`src/rtl/i2c_slave_regfile.sv`:
```
// rtl/i2c_slave_regfile.sv - I2C slave with pointer-addressed register bank, sys_clk oversampled
module i2c_slave_regfile #(
    parameter logic [6:0] I2C_ADR     = 7'h27,
    parameter int         REG_NUM     = 16,
    parameter int         PTR_W       = 4,
    parameter int         FILT_CYCLES = 3,
    parameter logic [7:0] RESET_VAL   = 8'h00
) (
    input  logic                   sys_clk,
    input  logic                   rst_n,
    input  logic                   scl_i,
    input  logic                   sda_i,
    output logic                   sda_oe,
    output logic [REG_NUM*8-1:0]   reg_flat,
    output logic                   wr_pulse,
    output logic [PTR_W-1:0]       wr_addr,
    output logic [7:0]             wr_data,
    output logic                   busy
);

    localparam int FC_W = $clog2(FILT_CYCLES + 1);

    typedef enum logic [3:0] {
        S_IDLE, S_ADDR, S_ADDR_ACK, S_PTR, S_PTR_ACK,
        S_WR, S_WR_ACK, S_RD, S_RD_ACK, S_SKIP
    } state_t;

    // Index 0 carries SCL, index 1 carries SDA; idle bus level is high.
    logic [1:0]      sync1, sync2, filt, filt_d;
    logic [FC_W-1:0] fcnt [2];

    always_ff @(posedge sys_clk or negedge rst_n) begin
        if (!rst_n) begin
            sync1   <= '1;
            sync2   <= '1;
            filt    <= '1;
            filt_d  <= '1;
            fcnt[0] <= '0;
            fcnt[1] <= '0;
        end else begin
            sync1  <= {sda_i, scl_i};
            sync2  <= sync1;
            filt_d <= filt;
            for (int i = 0; i < 2; i++) begin
                if (sync2[i] == filt[i]) begin
                    fcnt[i] <= '0;
                end else if (fcnt[i] == FC_W'(FILT_CYCLES - 1)) begin
                    filt[i] <= sync2[i];
                    fcnt[i] <= '0;
                end else begin
                    fcnt[i] <= fcnt[i] + 1'b1;
                end
            end
        end
    end

    logic scl_rise, scl_fall, start_det, stop_det, sda_bit;
    assign scl_rise  = filt[0] & ~filt_d[0];
    assign scl_fall  = ~filt[0] & filt_d[0];
    assign start_det = filt[0] & filt_d[0] & ~filt[1] & filt_d[1];
    assign stop_det  = filt[0] & filt_d[0] & filt[1] & ~filt_d[1];
    assign sda_bit   = filt[1];

    state_t           state;
    logic [3:0]       cnt;
    logic [7:0]       sreg;
    logic [6:0]       tx;
    logic             ack_ok;
    logic [PTR_W-1:0] ptr, ptr_next;
    logic [7:0]       regs [REG_NUM];

    assign ptr_next = (ptr == PTR_W'(REG_NUM - 1)) ? '0 : ptr + 1'b1;

    for (genvar k = 0; k < REG_NUM; k++) begin : g_flat
        assign reg_flat[8*k +: 8] = regs[k];
    end

    always_ff @(posedge sys_clk or negedge rst_n) begin
        if (!rst_n) begin
            state    <= S_IDLE;
            cnt      <= '0;
            sreg     <= '0;
            tx       <= '0;
            ack_ok   <= 1'b0;
            ptr      <= '0;
            sda_oe   <= 1'b0;
            wr_pulse <= 1'b0;
            wr_addr  <= '0;
            wr_data  <= '0;
            busy     <= 1'b0;
            for (int k = 0; k < REG_NUM; k++) regs[k] <= RESET_VAL;
        end else begin
            wr_pulse <= 1'b0;
            if (start_det) begin
                state  <= S_ADDR;
                cnt    <= '0;
                sda_oe <= 1'b0;
                busy   <= 1'b1;
            end else if (stop_det) begin
                state  <= S_IDLE;
                sda_oe <= 1'b0;
                busy   <= 1'b0;
            end else begin
                case (state)
                    S_ADDR, S_PTR, S_WR: begin
                        if (scl_rise) begin
                            sreg <= {sreg[6:0], sda_bit};
                            cnt  <= cnt + 1'b1;
                        end else if (scl_fall && cnt == 4'd8) begin
                            cnt <= '0;
                            case (state)
                                S_ADDR: begin
                                    // General call (address 0) is deliberately left unacknowledged.
                                    if (sreg[7:1] == I2C_ADR && sreg[7:1] != 7'd0) begin
                                        state  <= S_ADDR_ACK;
                                        sda_oe <= 1'b1;
                                    end else begin
                                        state <= S_SKIP;
                                    end
                                end
                                S_PTR: begin
                                    if ({1'b0, sreg} < 9'(REG_NUM)) begin
                                        ptr    <= sreg[PTR_W-1:0];
                                        state  <= S_PTR_ACK;
                                        sda_oe <= 1'b1;
                                    end else begin
                                        state <= S_SKIP;
                                    end
                                end
                                default: begin
                                    regs[ptr] <= sreg;
                                    wr_pulse  <= 1'b1;
                                    wr_addr   <= ptr;
                                    wr_data   <= sreg;
                                    ptr       <= ptr_next;
                                    state     <= S_WR_ACK;
                                    sda_oe    <= 1'b1;
                                end
                            endcase
                        end
                    end
                    S_ADDR_ACK: begin
                        if (scl_fall) begin
                            cnt <= '0;
                            if (sreg[0]) begin
                                state  <= S_RD;
                                tx     <= regs[ptr][6:0];
                                sda_oe <= ~regs[ptr][7];
                            end else begin
                                state  <= S_PTR;
                                sda_oe <= 1'b0;
                            end
                        end
                    end
                    S_PTR_ACK, S_WR_ACK: begin
                        if (scl_fall) begin
                            state  <= S_WR;
                            sda_oe <= 1'b0;
                        end
                    end
                    S_RD: begin
                        if (scl_rise) begin
                            cnt <= cnt + 1'b1;
                        end else if (scl_fall) begin
                            if (cnt == 4'd8) begin
                                sda_oe <= 1'b0;
                                ptr    <= ptr_next;
                                state  <= S_RD_ACK;
                            end else begin
                                sda_oe <= ~tx[6];
                                tx     <= {tx[5:0], 1'b0};
                            end
                        end
                    end
                    S_RD_ACK: begin
                        if (scl_rise) begin
                            ack_ok <= ~sda_bit;
                        end else if (scl_fall) begin
                            cnt <= '0;
                            if (ack_ok) begin
                                state  <= S_RD;
                                tx     <= regs[ptr][6:0];
                                sda_oe <= ~regs[ptr][7];
                            end else begin
                                state  <= S_SKIP;
                                sda_oe <= 1'b0;
                            end
                        end
                    end
                    default: ;
                endcase
            end
        end
    end

endmodule

```
`config.mk`:
```
export PLATFORM = asap7
export DESIGN_NAME = i2c_slave_regfile
export DESIGN_NICKNAME = d
export VERILOG_FILES = /design/src/rtl/i2c_slave_regfile.sv
export SDC_FILE = /design/constraint.sdc
export NUM_CORES = 1
export LEC_CHECK = 0
export BUFFER_PORTS_ARGS = -buffer_cell BUFx4_ASAP7_75t_R
export CAP_MARGIN = 20
export CORE_MARGIN = 1
export CORE_UTILIZATION = 45
export CORNER = TC
export DETAILED_ROUTE_END_ITERATION = 12
export PLACE_DENSITY = 0.75
export SETUP_SLACK_MARGIN = 20.0
export SYNTH_ARGS = -nofsm -noshare
export SYNTH_HDL_FRONTEND = slang
export SYNTH_SLANG_ARGS = --single-unit
```
`constraint.sdc`:
```
# times in ps, capacitances in fF
create_clock -name sys_clk -period 325 [get_ports sys_clk]
set_input_delay 16.25 -clock sys_clk [delete_from_list [all_inputs] [get_ports sys_clk]]
set_output_delay 16.25 -clock sys_clk [all_outputs]
set_load 2 [all_outputs]
```
======== After elaboration in Yosys (flattened, before gate mapping) ========
Cells that the tools add are included.
word-level totals
  input bits .............................. 4
  bits in registers ....................... 183
cells by class
  eq/ne operators ......................... 43
  add/sub/neg operators ................... 4
  muxes and demuxes ....................... 78
  magnitude comparators ................... 3
  bitwise operators ....................... 20
  reductions and logical operators ........ 22
operators by type and width
  operator                                                                       number
  128-bit bitwise mux                                                            1
  4-bit 2-to-1 mux                                                               28
  7-bit 2-to-1 mux                                                               8
  4-bit inequality test (second input constant)                                  10
  8-bit binary-select mux with 4-bit select                                      1
  8-bit demux with 4-bit select                                                  1
  2-bit inequality test (second input constant)                                  13
  8-bit 2-to-1 mux                                                               3
  4-bit case mux with 2 select lines                                             3
  1-bit 2-to-1 mux                                                               23
  11-bit AND reduction                                                           2
  7-bit case mux with 3 select lines                                             1
  4-bit case mux with 5 select lines                                             1
  10-bit AND reduction                                                           2
  4-bit by 3-bit equality test with 1-bit output (second input constant)         4
  4-bit case mux with 4 select lines                                             1
  7-bit nonzero test                                                             2
  4-bit equality test (second input constant)                                    3
  1-bit NOT                                                                      12
  5-bit inequality test (second input constant)                                  2
  3-bit inequality test (second input constant)                                  3
  4-bit by 1-bit adder with 4-bit output (second input constant)                 2
  4-bit by 2-bit equality test with 1-bit output (second input constant)         2
  8-bit by 5-bit less-than comparator with 1-bit output (second input constant)  1
  23 further kinds                                                               41

======== Longest topological paths before layout ========
Gate-level depths: netlist of run 1.
  depth after elaboration ................. 11
  mapped depth ............................ 9
  depth with buffers taken out ............ 6

======== Least setup slack after synthesis of run 1 ========
Ideal clock, no wire load.
  path type ............................... register to register
  start ................................... reg state[3]
  end ..................................... reg tx[4]
  path slack .............................. -0.4 ps
  stages on the path, launching flop included .. 9
  buffers on the path ..................... 2
  arrival time ............................ 306.5 ps
  period minus slack after synthesis ...... 325.4 ps
  data required time ...................... 306.1 ps
  cell sequence ........................... DFFASRHQNx1 > INVx2 > OR4x1 > AO21x1 > BUFx3 > AO221x1 > BUFx3 > AOI21x1 > AO22x2
on the way
  word-level cells in the longest chain between the ends .. 3
  elaborated cells on any way between the ends .. 14
  classes of those cells .................. 11 x eq/ne; 1 x mux; 2 x reduce/logical
RTL lines
  element                                                                       line  RTL
  start, declared                                                               64    state_t state;
  start signal, assigned                                                        80    state <= S_IDLE;
  start signal, assigned                                                        95    state <= S_ADDR;
  start signal, assigned                                                        100   state <= S_IDLE;
  4-bit by 3-bit equality test with 1-bit output (tied with other cells)        104   case (state)
  2-bit inequality test (no line) / 3-bit nonzero test (equally long branches)  n/a
  11-bit AND reduction (no line)                                                n/a
  end signal, assigned                                                          147   tx <= regs[ptr][6:0];
  end signal, assigned                                                          171   tx <= {tx[5:0], 1'b0};
  end signal, assigned                                                          182   tx <= regs[ptr][6:0];
  end, declared                                                                 67    logic [6:0] tx;
Parallel ways exist; a longest one is shown, timed or not.
A chain may end at the register's enable or synchronous reset.

======== Final worst setup path of run 1 ========
  start ................................... reg ptr[1]
  end ..................................... reg tx[3]
on the way
  word-level cells in the longest chain between the ends .. 8
  elaborated cells on any way between the ends .. 10
  classes of those cells .................. 9 x mux; 1 x bitwise
RTL lines
  element                                                line      RTL
  start, declared                                        69        logic [PTR_W-1:0] ptr, ptr_next;
  start signal, assigned                                 123       ptr <= sreg[PTR_W-1:0];
  start signal, assigned                                 135       ptr <= ptr_next;
  start signal, assigned                                 167       ptr <= ptr_next;
  4-bit NOT with 5-bit output (implied by the code) (*)  147, 182
  8-bit binary-select mux with 4-bit select (*)          147, 182
  8-bit 2-to-1 mux (*) (2 in a row)                      n/a
  7-bit 2-to-1 mux                                       180       if (ack_ok) begin
  7-bit 2-to-1 mux                                       178       end else if (scl_fall) begin
  7-bit 2-to-1 mux                                       176       if (scl_rise) begin
  7-bit case mux with 3 select lines (*)                 104
Mark *: on every way between the ends. The rest lies on a longest branch, timed or not. The select of a mux whose other input is x is not followed.

==> flow_metrics.py, run 1 <==
metrics = {
    "placement": {
        "dp_cells": 1522,
        "dpl_worst_slack_ps": -3.365,
        "port_buffers": 146,
        "dp_hpwl_um": 2550,
        "post_dp_cell_area_um2": 174.6,
        "gp_congestion": 0.6422,
    },
    "timing": {
        "maxSlewHeadroom_pct": 35.37,
        "fin_crit_sh_pct": 96.56,
        "finalSetupViolCount": 0,
        "min_period_ps": 313.8,
        "rsz0062_at_grt": "yes",
        "clock_skew_ps": 6.973,
        "holdWs_ps": 3.740,
        "worst_slew_pin_slew_ps": 206.8,
        "hold_viol": 0,
        "fmax_ghz": 3.186,
        "layout_setup_ws_ps": 11.17,
        "finalMaxSlewViolations": 0,
    },
    "finish": {
        "layout_common_cells": "216 x NAND2x1, 183 x DFFASRHQNx1, 183 x TIEHIx1, 174 x OA21x2, 170 x INVx1",
        "fin_util_pct": 56.52,
        "fill_cells": 1671,
        "diodes": 0,
        "drive_gt1_share_pct": 40.56,
        "fin_cells": 1611,
        "layout_commonest_cell": "NAND2x1",
        "area_growth_pct": 23.45,
        "final_net_count": 1468,
        "design_area_um2": 187.2,
    },
    "clock_network": {
        "cts-root-buf": "BUFx4",
        "clk_pin_slew_ps": 18,
        "cts_buffers": 17,
        "cts_tree": "built",
        "cts_max_level": 4,
        "clock_sinks": 183,
        "ctsLongestPathBuffers": 2,
        "insertion_delay_ps": 89,
    },
    "critical_path": {
        "cp_slowest_stage_delay_ps": 68,
        "cp.depth": 8,
        "crit_type": "register to register",
        "path_buf_inv": 2,
        "crit_path_start_kind": "register",
        "ff2ff_path_depth": 8,
        "crit_path_end_kind": "register",
        "critical_path_required_ps": 403,
        "crit_slowest_cell": "DFFASRHQNx1",
        "path_cells": "BUFx10 -> BUFx6f -> NAND2x1 -> OA211x2 -> OA21x2 -> OR4x1 -> OR3x1 -> AO22x1",
        "cpLargestDelayFamily": "compound AO/OA/AOI/OAI gates",
        "worstPathArrival_ps": 392,
        "r2r_setup_slack_ps": 11,
        "crit_fanout": 13,
    },
    "logic_synthesis": {
        "ys_warn_count": 1,
        "synth.distinct_cells": 41,
        "ys_seq_area_share_pct": 45.75,
        "synth.avg_cell_area_um2": 0.1392,
        "netlist_instances": 1089,
        "synth-seq-cells": 183,
        "async_flop_share_pct": 100.0,
        "synth_area_leaders": "DFFASRHQNx1 46%, NAND2x1 13%, OA21x2 12%, INVx1 5.0%, OA211x2 5.0%",
        "synthFlopType": "DFFASRHQNx1",
        "synth_top_area_share_pct": 45.75,
        "yosys.area.top_type": "DFFASRHQNx1",
        "syn-cell-area_um2": 151.6,
    },
    "floorplanning": {
        "die_x_um": 20.36,
        "io_pins": 147,
        "start_util_pct": 45.78,
        "rows": 67,
        "core_area_um2": 331.2,
        "die_height_um": 20.36,
        "dieArea_um2": 414.3,
    },
    "drt": {
        "first_pass_iters": 4,
        "vias": 11675,
        "drt_iter0_drc": 360,
        "wl_m3_um": 1887,
        "vias_per_cell": 7.247,
        "wl_per_cell_um": 2.335,
        "wl_m4_um": 534,
        "ant_nets": 0,
        "route.detailed.drc": 0,
        "m2_length_um": 1244,
        "wl_um": 3762,
    },
    "flow_run": {
        "cap_violations": 0,
    },
    "global_routing": {
        "grt_pass1_vias": 9994,
        "gr-total-overflow": 0,
        "grt_max_degree": 60,
        "grt_util_all_layers_pct": 10.59,
        "grt_pass1_wl_um": 5472,
    },
    "pwr": {
        "leakage_uw": 0.1770,
        "peakVddDrop_mv": 6.155,
        "power_density_mw_per_mm2": 12550,
    },
    "hold_path": {
        "hold_path_class": "primary input to register",
        "min_delay_path_depth": 5,
    },
    "run_status": {
        "status": "completed",
    },
}
## stage by stage
| stage | TNS (ps) | total power, uW |
|---|---|---|
| after CTS | 0 | 2298 |
| after global routing | 0 | 2411 |
| after floorplan | 0 | 1538 |
| after detailed placement | -56.70 | 1703 |
| final | 0 | 2348 |
| after global placement | 0 | 1689 |
## registers in the layout (all words and copies together), names as in the netlist
name      cells
filt          2
busy          1
ack_ok        1
reg_flat    128
wr_pulse      1
fcnt          4
sync2         2
sreg          8
wr_addr       4
cnt           4
sda_oe        1
state         4
ptr           4
filt_d        2
tx            7
sync1         2
wr_data       8
## layout make-up
type                       count  area, um2  share of cell area (%)
sequential                   183      69.37                   37.06
multi-input combinational    637      64.20                   34.30
timing repair buffer         265      28.34                   15.14
tie                          183      8.004                   4.276
inverter                     177      7.859                   4.198
clock buffer                  21      3.995                   2.134
tap                          134      3.907                   2.088
clock inverter                11      1.502                  0.8023
## synthesized netlist by cell type (4+ instances only)
| cell | instances |
|---|---|
| AO22x1 | 4 |
| INVx1 | 174 |
| BUFx12f | 9 |
| OA211x2 | 65 |
| AND4x2 | 4 |
| OA21x2 | 174 |
| OR3x1 | 14 |
| OR2x2 | 5 |
| OAI21x1 | 5 |
| NOR2x1 | 12 |
| AOI21x1 | 17 |
| AND2x2 | 15 |
| OR4x1 | 11 |
| BUFx2 | 35 |
| BUFx6f | 27 |
| AND4x1 | 16 |
| DFFASRHQNx1 | 183 |
| BUFx3 | 17 |
| XOR2x2 | 4 |
| AO21x1 | 27 |
| AND3x1 | 17 |
| AOI211x1 | 5 |
| NAND2x1 | 220 |
## worst min-delay path, delay by kind of cell
kind     cells  cell delay, ps
buf+inv      5              90
## worst paths after layout
check / startpoint / end
hold / removal: sda_i / sync1[1]
min in group asynchronous: rst_n / reg_flat[98]
hold reg to reg: sync1[0] / sync2[0]
setup reg to reg: ptr[1] / tx[3]
setup / recovery: ptr[1] / tx[3]
max in group asynchronous: rst_n / filt[0]
## power breakdown
part | total [uW] | leakage (uW) | switching, uW | internal, uW
Clock | 537 | 0.00720 | 266 | 271
Sequential | 560 | 0.0269 | 56.4 | 503
Combinational | 1250 | 0.143 | 700 | 552
Total | 2350 | 0.177 | 1020 | 1330
## logic make-up (layout without fill, tap and decap cells)
group	count (synthesis)	after routing	synth area share [%]
AO/OA/AOI/OAI	310	311	22.14
XOR/XNOR	4	4	0.4231
adder cells (fa/ha/maj)	1	1	0.08655
buffers and inverters	269	474	12.26
flip-flops	183	183	45.75
other	1	183	0.02885
AND/OR/NAND/NOR	321	321	19.31
## what timing repair did
item | in CTS | in global routing
cloned | 5 | 9
hold buffers | 12 | 0
resized for setup | 23 | 43
setup buffers | 20 | 11
pin swaps | 7 | 4
endpoints found under the setup margin | 157 | 145
endpoints found under the hold margin | 59 | 0
## routing by layer
metal,GRT usage (%),up-vias
M6,0,0
M4,3.181,125
M3,21.87,1051
M5,2.291,2
M7,0,-
M2,24.45,6406
M1,-,4091
(Power assumes the default switching activity.)
==> run 2: changes to the inputs <==
--- a/config.mk
+++ b/config.mk
@@ -12,7 +12,7 @@
 export CORNER = TC
 export DETAILED_ROUTE_END_ITERATION = 12
 export PLACE_DENSITY = 0.75
-export SETUP_SLACK_MARGIN = 20.0
+export SETUP_SLACK_MARGIN = 5.0
 export SYNTH_ARGS = -nofsm -noshare
 export SYNTH_HDL_FRONTEND = slang
 export SYNTH_SLANG_ARGS = --single-unit
==> run 2 against run 1 <==
Compared with the run above:
- final cell count decreased by 1.1%
- sequential power increased by 0.7%
- clock power decreased by 3.9%
- clock-buffer cell count decreased by 2
- wire length decreased by 2.2%
- via count decreased by 1.6%
- global-route usage decreased by 0.12 points
- combinational power decreased by 3%
- critical path depth decreased by 2
- setup slack got worse by 6.8 ps
==> flow_metrics.py, run 2 (synthesized netlist as in run 1, its figures left out) <==
metrics = {
    "run_status": {
        "status": "completed",
    },
    "global_routing": {
        "grt_pass1_wl_um": 5416,
        "gr-total-overflow": 0,
        "grt_max_degree": 53,
        "grt_util_all_layers_pct": 10.47,
        "grt_pass1_vias": 10038,
    },
    "critical_path": {
        "crit_path_end_kind": "register",
        "crit_fanout": 7,
        "worstPathArrival_ps": 384,
        "reg2reg_from": "state[1]",
        "path_common_cell": "AO32x1",
        "crit_type": "register to register",
        "crit_slowest_cell": "DFFASRHQNx1",
        "cp_slowest_stage_delay_ps": 73,
        "path_cells": "INVx1 -> MAJx2 -> AO32x1 -> AO32x1 -> AO21x1 -> OAI22x1",
        "worstReg2RegEnd": "state[2]",
        "crit_path_start_kind": "register",
        "critical_path_required_ps": 388,
        "crit_path_start": "state[1]",
        "ff2ff_path_depth": 6,
        "r2r_setup_slack_ps": 4,
        "cpLargestDelayFamily": "compound AO/OA/AOI/OAI gates",
        "path_buf_inv": 1,
    },
    "timing": {
        "rsz0062_at_grt": "yes",
        "worst_slew_pin_slew_ps": 211.3,
        "finalMaxSlewViolations": 0,
        "min_period_ps": 320.6,
        "maxSlewHeadroom_pct": 33.98,
        "clock_skew_ps": 7.200,
        "hold_viol": 0,
        "holdWs_ps": 5.492,
        "fmax_ghz": 3.119,
        "fin_crit_sh_pct": 98.65,
        "finalSetupViolCount": 0,
    },
    "drt": {
        "drt_iter0_drc": 283,
        "wl_m3_um": 1854,
        "wl_um": 3680,
        "ant_nets": 0,
        "m2_length_um": 1277,
        "top_layer": "M5",
        "wl_m4_um": 470,
        "vias_per_cell": 7.215,
        "vias": 11493,
        "wl_per_cell_um": 2.310,
        "route.detailed.drc": 0,
        "first_pass_iters": 4,
    },
    "finish": {
        "area_growth_pct": 21.78,
        "largest_reg_flops": 128,
        "layout_common_cells": "220 x NAND2x1, 183 x DFFASRHQNx1, 183 x TIEHIx1, 174 x OA21x2, 172 x INVx1",
        "final_net_count": 1451,
        "diodes": 0,
        "fin_util_pct": 55.76,
        "layout_commonest_cell": "NAND2x1",
        "fin_cells": 1593,
        "drive_gt1_share_pct": 38.79,
    },
    "clock_network": {
        "insertion_delay_ps": 88,
        "cts_max_level": 4,
        "clk_pin_slew_ps": 18,
        "ctsLongestPathBuffers": 2,
        "cts_buffers": 17,
        "cts_tree": "built",
        "clock_sinks": 183,
        "cts-root-buf": "BUFx4",
    },
    "floorplanning": {
        "rows": 67,
        "die_x_um": 20.36,
        "core_area_um2": 331.2,
        "io_pins": 147,
        "dieArea_um2": 414.3,
        "die_height_um": 20.36,
        "start_util_pct": 45.78,
    },
    "pwr": {
        "peakVddDrop_mv": 4.989,
        "power_density_mw_per_mm2": 12400,
        "leakage_uw": 0.1709,
    },
    "flow_run": {
        "cap_violations": 0,
    },
    "hold_path": {
        "min_delay_path_depth": 5,
        "hold_path_class": "primary input to register",
        "whs_endpoint": "sync1[1]",
        "hp-start": "sda_i",
    },
    "placement": {
        "port_buffers": 146,
        "dp_cells": 1530,
        "dp_hpwl_um": 2595,
        "gp_congestion": 0.5820,
    },
}
[run 2: worst register-to-register path: stages (launching register included)]
cell         delay [ps]
DFFASRHQNx1          73
INVx1                40
MAJx2                44
AO32x1               36
AO32x1               44
AO21x1               40
OAI22x1              20
[run 2: worst max-delay path by stage]
stage | endpoint | cells past startpoint
after floorplan | reg_flat[10] | 8
after global placement | reg_flat[108] | 6
after detailed placement | reg_flat[115] | 6
after CTS | state[2] | 6
after global routing | state[2] | 6
final | state[2] | 6
[run 2: through the flow]
stage / setup TNS (ps) / setup WS, ps / total power (uW) / instance area, um2
finish: 0 / 4.397 / 2290 / 184.6
global route: -2.423 / -2.081 / 2357 / 184.6
CTS: 0 / 7.840 / 2238 / 182.6
detailed placement: 0 / 1.459 / 1723 / 175.6
global placement: 0 / 6.145 / 1712 / 175.6
floorplan: 0 / 5.259 / 1536 / 159.6
[run 2: per-layer routing]
metal / GRT usage (%) / up-vias
M2: 24.84 / 6407
M5: 1.550 / 0
M4: 2.632 / 103
M7: 0 / -
M3: 22.01 / 927
M1: - / 4056
M6: 0 / 0
[run 2: area by class of cell]
cell class	count	area, um2
clock buffers	19	3.616
clock inverters	12	1.764
fillers	1703	146.5
inverters	177	7.815
multi-input cells	637	63.88
flip-flops and latches	183	69.37
well taps	134	3.907
tie cells	183	8.004
repair buffers	248	26.29
[run 2: where the power goes]
group          switching, uW  internal (uW)  leakage, uW
Combinational            682            527        0.137
Clock                    268            249      0.00671
Sequential              61.3            503       0.0269
[run 2: timing repair]
item	in CTS	in global routing
resized for setup	1	20
endpoints found under the setup margin	50	76
hold endpoints to repair	60	5
hold buffers	12	1
setup buffers	6	7
pin swaps	3	2
gates cloned	0	6
==> run 3: changes to the inputs <==
--- a/config.mk
+++ b/config.mk
@@ -6,12 +6,12 @@
 export NUM_CORES = 1
 export LEC_CHECK = 0
 export BUFFER_PORTS_ARGS = -buffer_cell BUFx4_ASAP7_75t_R
-export CAP_MARGIN = 20
 export CORE_MARGIN = 1
 export CORE_UTILIZATION = 45
 export CORNER = TC
 export DETAILED_ROUTE_END_ITERATION = 12
-export PLACE_DENSITY = 0.75
+export MAX_ROUTING_LAYER = M5
+export PLACE_DENSITY_LB_ADDON = 0.08
 export SETUP_SLACK_MARGIN = 5.0
 export SYNTH_ARGS = -nofsm -noshare
 export SYNTH_HDL_FRONTEND = slang
==> run 3 against run 2 <==
Compared with the run above:
- setup slack better by 4.7 ps
- sequential power about the same
- largest power group unchanged
- clock power up 8.3%
- flip-flop and latch count did not move
- wire length increased by 1.1%
- utilization fell by 0.50 points
- clock skew decreased by 0.63 ps
- register-to-register slack gained 5 ps
- hold slack improved by 4.7 ps
- critical path depth is 2 higher
- largest cell class unchanged
- total power hardly changed
- highest routed layer unchanged
- first-iteration DRC count shrank 17%
- critical path type unchanged
==> flow_metrics.py, run 3 (synthesized netlist as in run 1, its figures left out) <==
metrics = {
    "run_status": {
        "status": "completed",
    },
    "timing": {
        "clock_skew_ps": 6.571,
        "hold_viol": 0,
        "min_period_ps": 315.9,
        "finalMaxSlewViolations": 0,
        "worst_slew_pin_slew_ps": 251.2,
        "fmax_ghz": 3.165,
        "finalSetupViolCount": 0,
        "fin_crit_sh_pct": 97.20,
        "rsz0062_at_grt": "yes",
        "fin_tns_setup_ps": 0,
        "maxSlewHeadroom_pct": 21.50,
    },
    "drt": {
        "wl_per_cell_um": 2.355,
        "route.detailed.drc": 0,
        "vias": 11329,
        "vias_per_cell": 7.170,
        "drt_iter0_drc": 236,
        "first_pass_iters": 4,
        "ant_nets": 0,
        "wl_um": 3721,
    },
    "critical_path": {
        "crit_path_start_kind": "register",
        "path_cells": "BUFx10 -> BUFx6f -> NOR2x1 -> AO21x1 -> AO21x1 -> AO21x1 -> OA211x2 -> AOI211x1",
        "crit_path_end_kind": "register",
        "crit_slowest_cell": "DFFASRHQNx1",
        "cp_slowest_stage_delay_ps": 72,
        "crit_type": "register to register",
        "critical_path_required_ps": 394,
        "worstPathArrival_ps": 385,
        "r2r_setup_slack_ps": 9,
        "path_common_cell": "AO21x1",
        "cp.depth": 8,
        "ff2ff_path_depth": 8,
        "worstReg2RegEnd": "sda_oe",
        "crit_fanout": 36,
        "cpLargestDelayFamily": "compound AO/OA/AOI/OAI gates",
        "path_buf_inv": 2,
        "reg2reg_from": "ptr[1]",
    },
    "floorplanning": {
        "core_area_um2": 331.2,
        "start_util_pct": 45.78,
        "rows": 67,
        "die_height_um": 20.36,
        "die_x_um": 20.36,
        "dieArea_um2": 414.3,
        "io_pins": 147,
    },
    "placement": {
        "gp_congestion": 0.6604,
        "post_dp_cell_area_um2": 174.4,
        "dp_hpwl_um": 2540,
        "dp_cells": 1518,
        "port_buffers": 146,
    },
    "finish": {
        "layout_commonest_cell": "NAND2x1",
        "seqCellArea_um2": 69.37,
        "design_area_um2": 183.0,
        "layout_common_cells": "219 x NAND2x1, 183 x DFFASRHQNx1, 183 x TIEHIx1, 174 x OA21x2, 172 x INVx1",
        "fin_util_pct": 55.26,
        "final_net_count": 1438,
        "multiInputGateArea_um2": 63.95,
        "largest_reg_flops": 128,
        "diodes": 0,
        "fill_cells": 1887,
        "area_growth_pct": 20.69,
        "fin_cells": 1580,
        "drive_gt1_share_pct": 38.59,
    },
    "global_routing": {
        "grt_pass1_vias": 9596,
        "m2_usage_pct": 26.71,
        "gr-total-overflow": 0,
        "grt_pass1_wl_um": 5482,
        "grt_max_degree": 63,
        "grtUsagem4_pct": 2.887,
        "grt-busiest-layer": "M2",
        "grt_util_all_layers_pct": 14.07,
        "m3_usage_pct": 21.06,
    },
    "hold_path": {
        "hold_path_class": "primary input to async pin",
    },
    "clock_network": {
        "clock_sinks": 183,
        "clk_pin_slew_ps": 18,
        "cts_max_level": 4,
        "cts_tree": "built",
        "insertion_delay_ps": 88,
        "cts_buffers": 17,
        "ctsLongestPathBuffers": 2,
        "cts-root-buf": "BUFx4",
    },
    "pwr": {
        "power_density_mw_per_mm2": 12500,
        "leakage_uw": 0.1692,
        "peakVddDrop_mv": 5.745,
    },
    "flow_run": {
        "cap_violations": 0,
    },
}
==> run 3: report_power, final <==
part           internal [uW]  switching, uW  total (uW)
clock                    302            257         559
combinational            486            677        1160
sequential               503           61.4         565
total                   1290            996        2290
==> run 3: area by class of cell <==
cell class | instances | area share, %
Tie cell | 183 | 4.374
Clock buffer | 24 | 2.518
Clock inverter | 7 | 0.3745
Multi-Input combinational cell | 637 | 34.95
Sequential cell | 183 | 37.91
Timing Repair Buffer | 235 | 13.47
Tap cell | 134 | 2.135
Inverter | 177 | 4.271
==> run 3: repair_timing <==
item                                    in CTS  in global routing
endpoints found under the setup margin      29                147
pin swaps                                    0                  2
cloned                                       2                  5
resized for setup                            8                 22
endpoints found under the hold margin       52                  2
hold buffers                                14                  2
setup buffers                                4                  4
==> run 3: layer usage <==
layer / up-vias / routed length, um
M4: 106 / 339
M2: 6439 / 1489
M5: 0 / 95
M6: 0 / 0
M3: 754 / 1797
M7: - / 0
M1: 4030 / -
==> run 3: worst min-delay path: cells and delay by family <==
kind,cells,cell delay (ps)
buf+inv,6,112
==> run 3: worst max-delay path by stage <==
stage          slack, ps  startpoint             to
2_1_floorplan          5      cnt[2]   reg_flat[10]
3_3_place_gp          -2      cnt[1]  reg_flat[108]
3_5_place_dp          -5      cnt[1]  reg_flat[104]
4_1_cts                5      cnt[1]   reg_flat[35]
5_1_grt                3      cnt[2]  reg_flat[109]
6_report               9      ptr[1]         sda_oe
==> run 3: metrics by stage <==
| stage | total power (uW) | setup slack, ps | hold slack [ps] |
|---|---|---|---|
| final | 2288 | 9.087 | 10.18 |
| after global routing | 2365 | 3.357 | 7.716 |
| after CTS | 2270 | 5.189 | 0.9342 |
| after global placement | 1705 | -1.922 | 28.74 |
| after detailed placement | 1710 | -4.530 | 28.81 |
| after floorplan | 1536 | 5.259 | -10.42 |
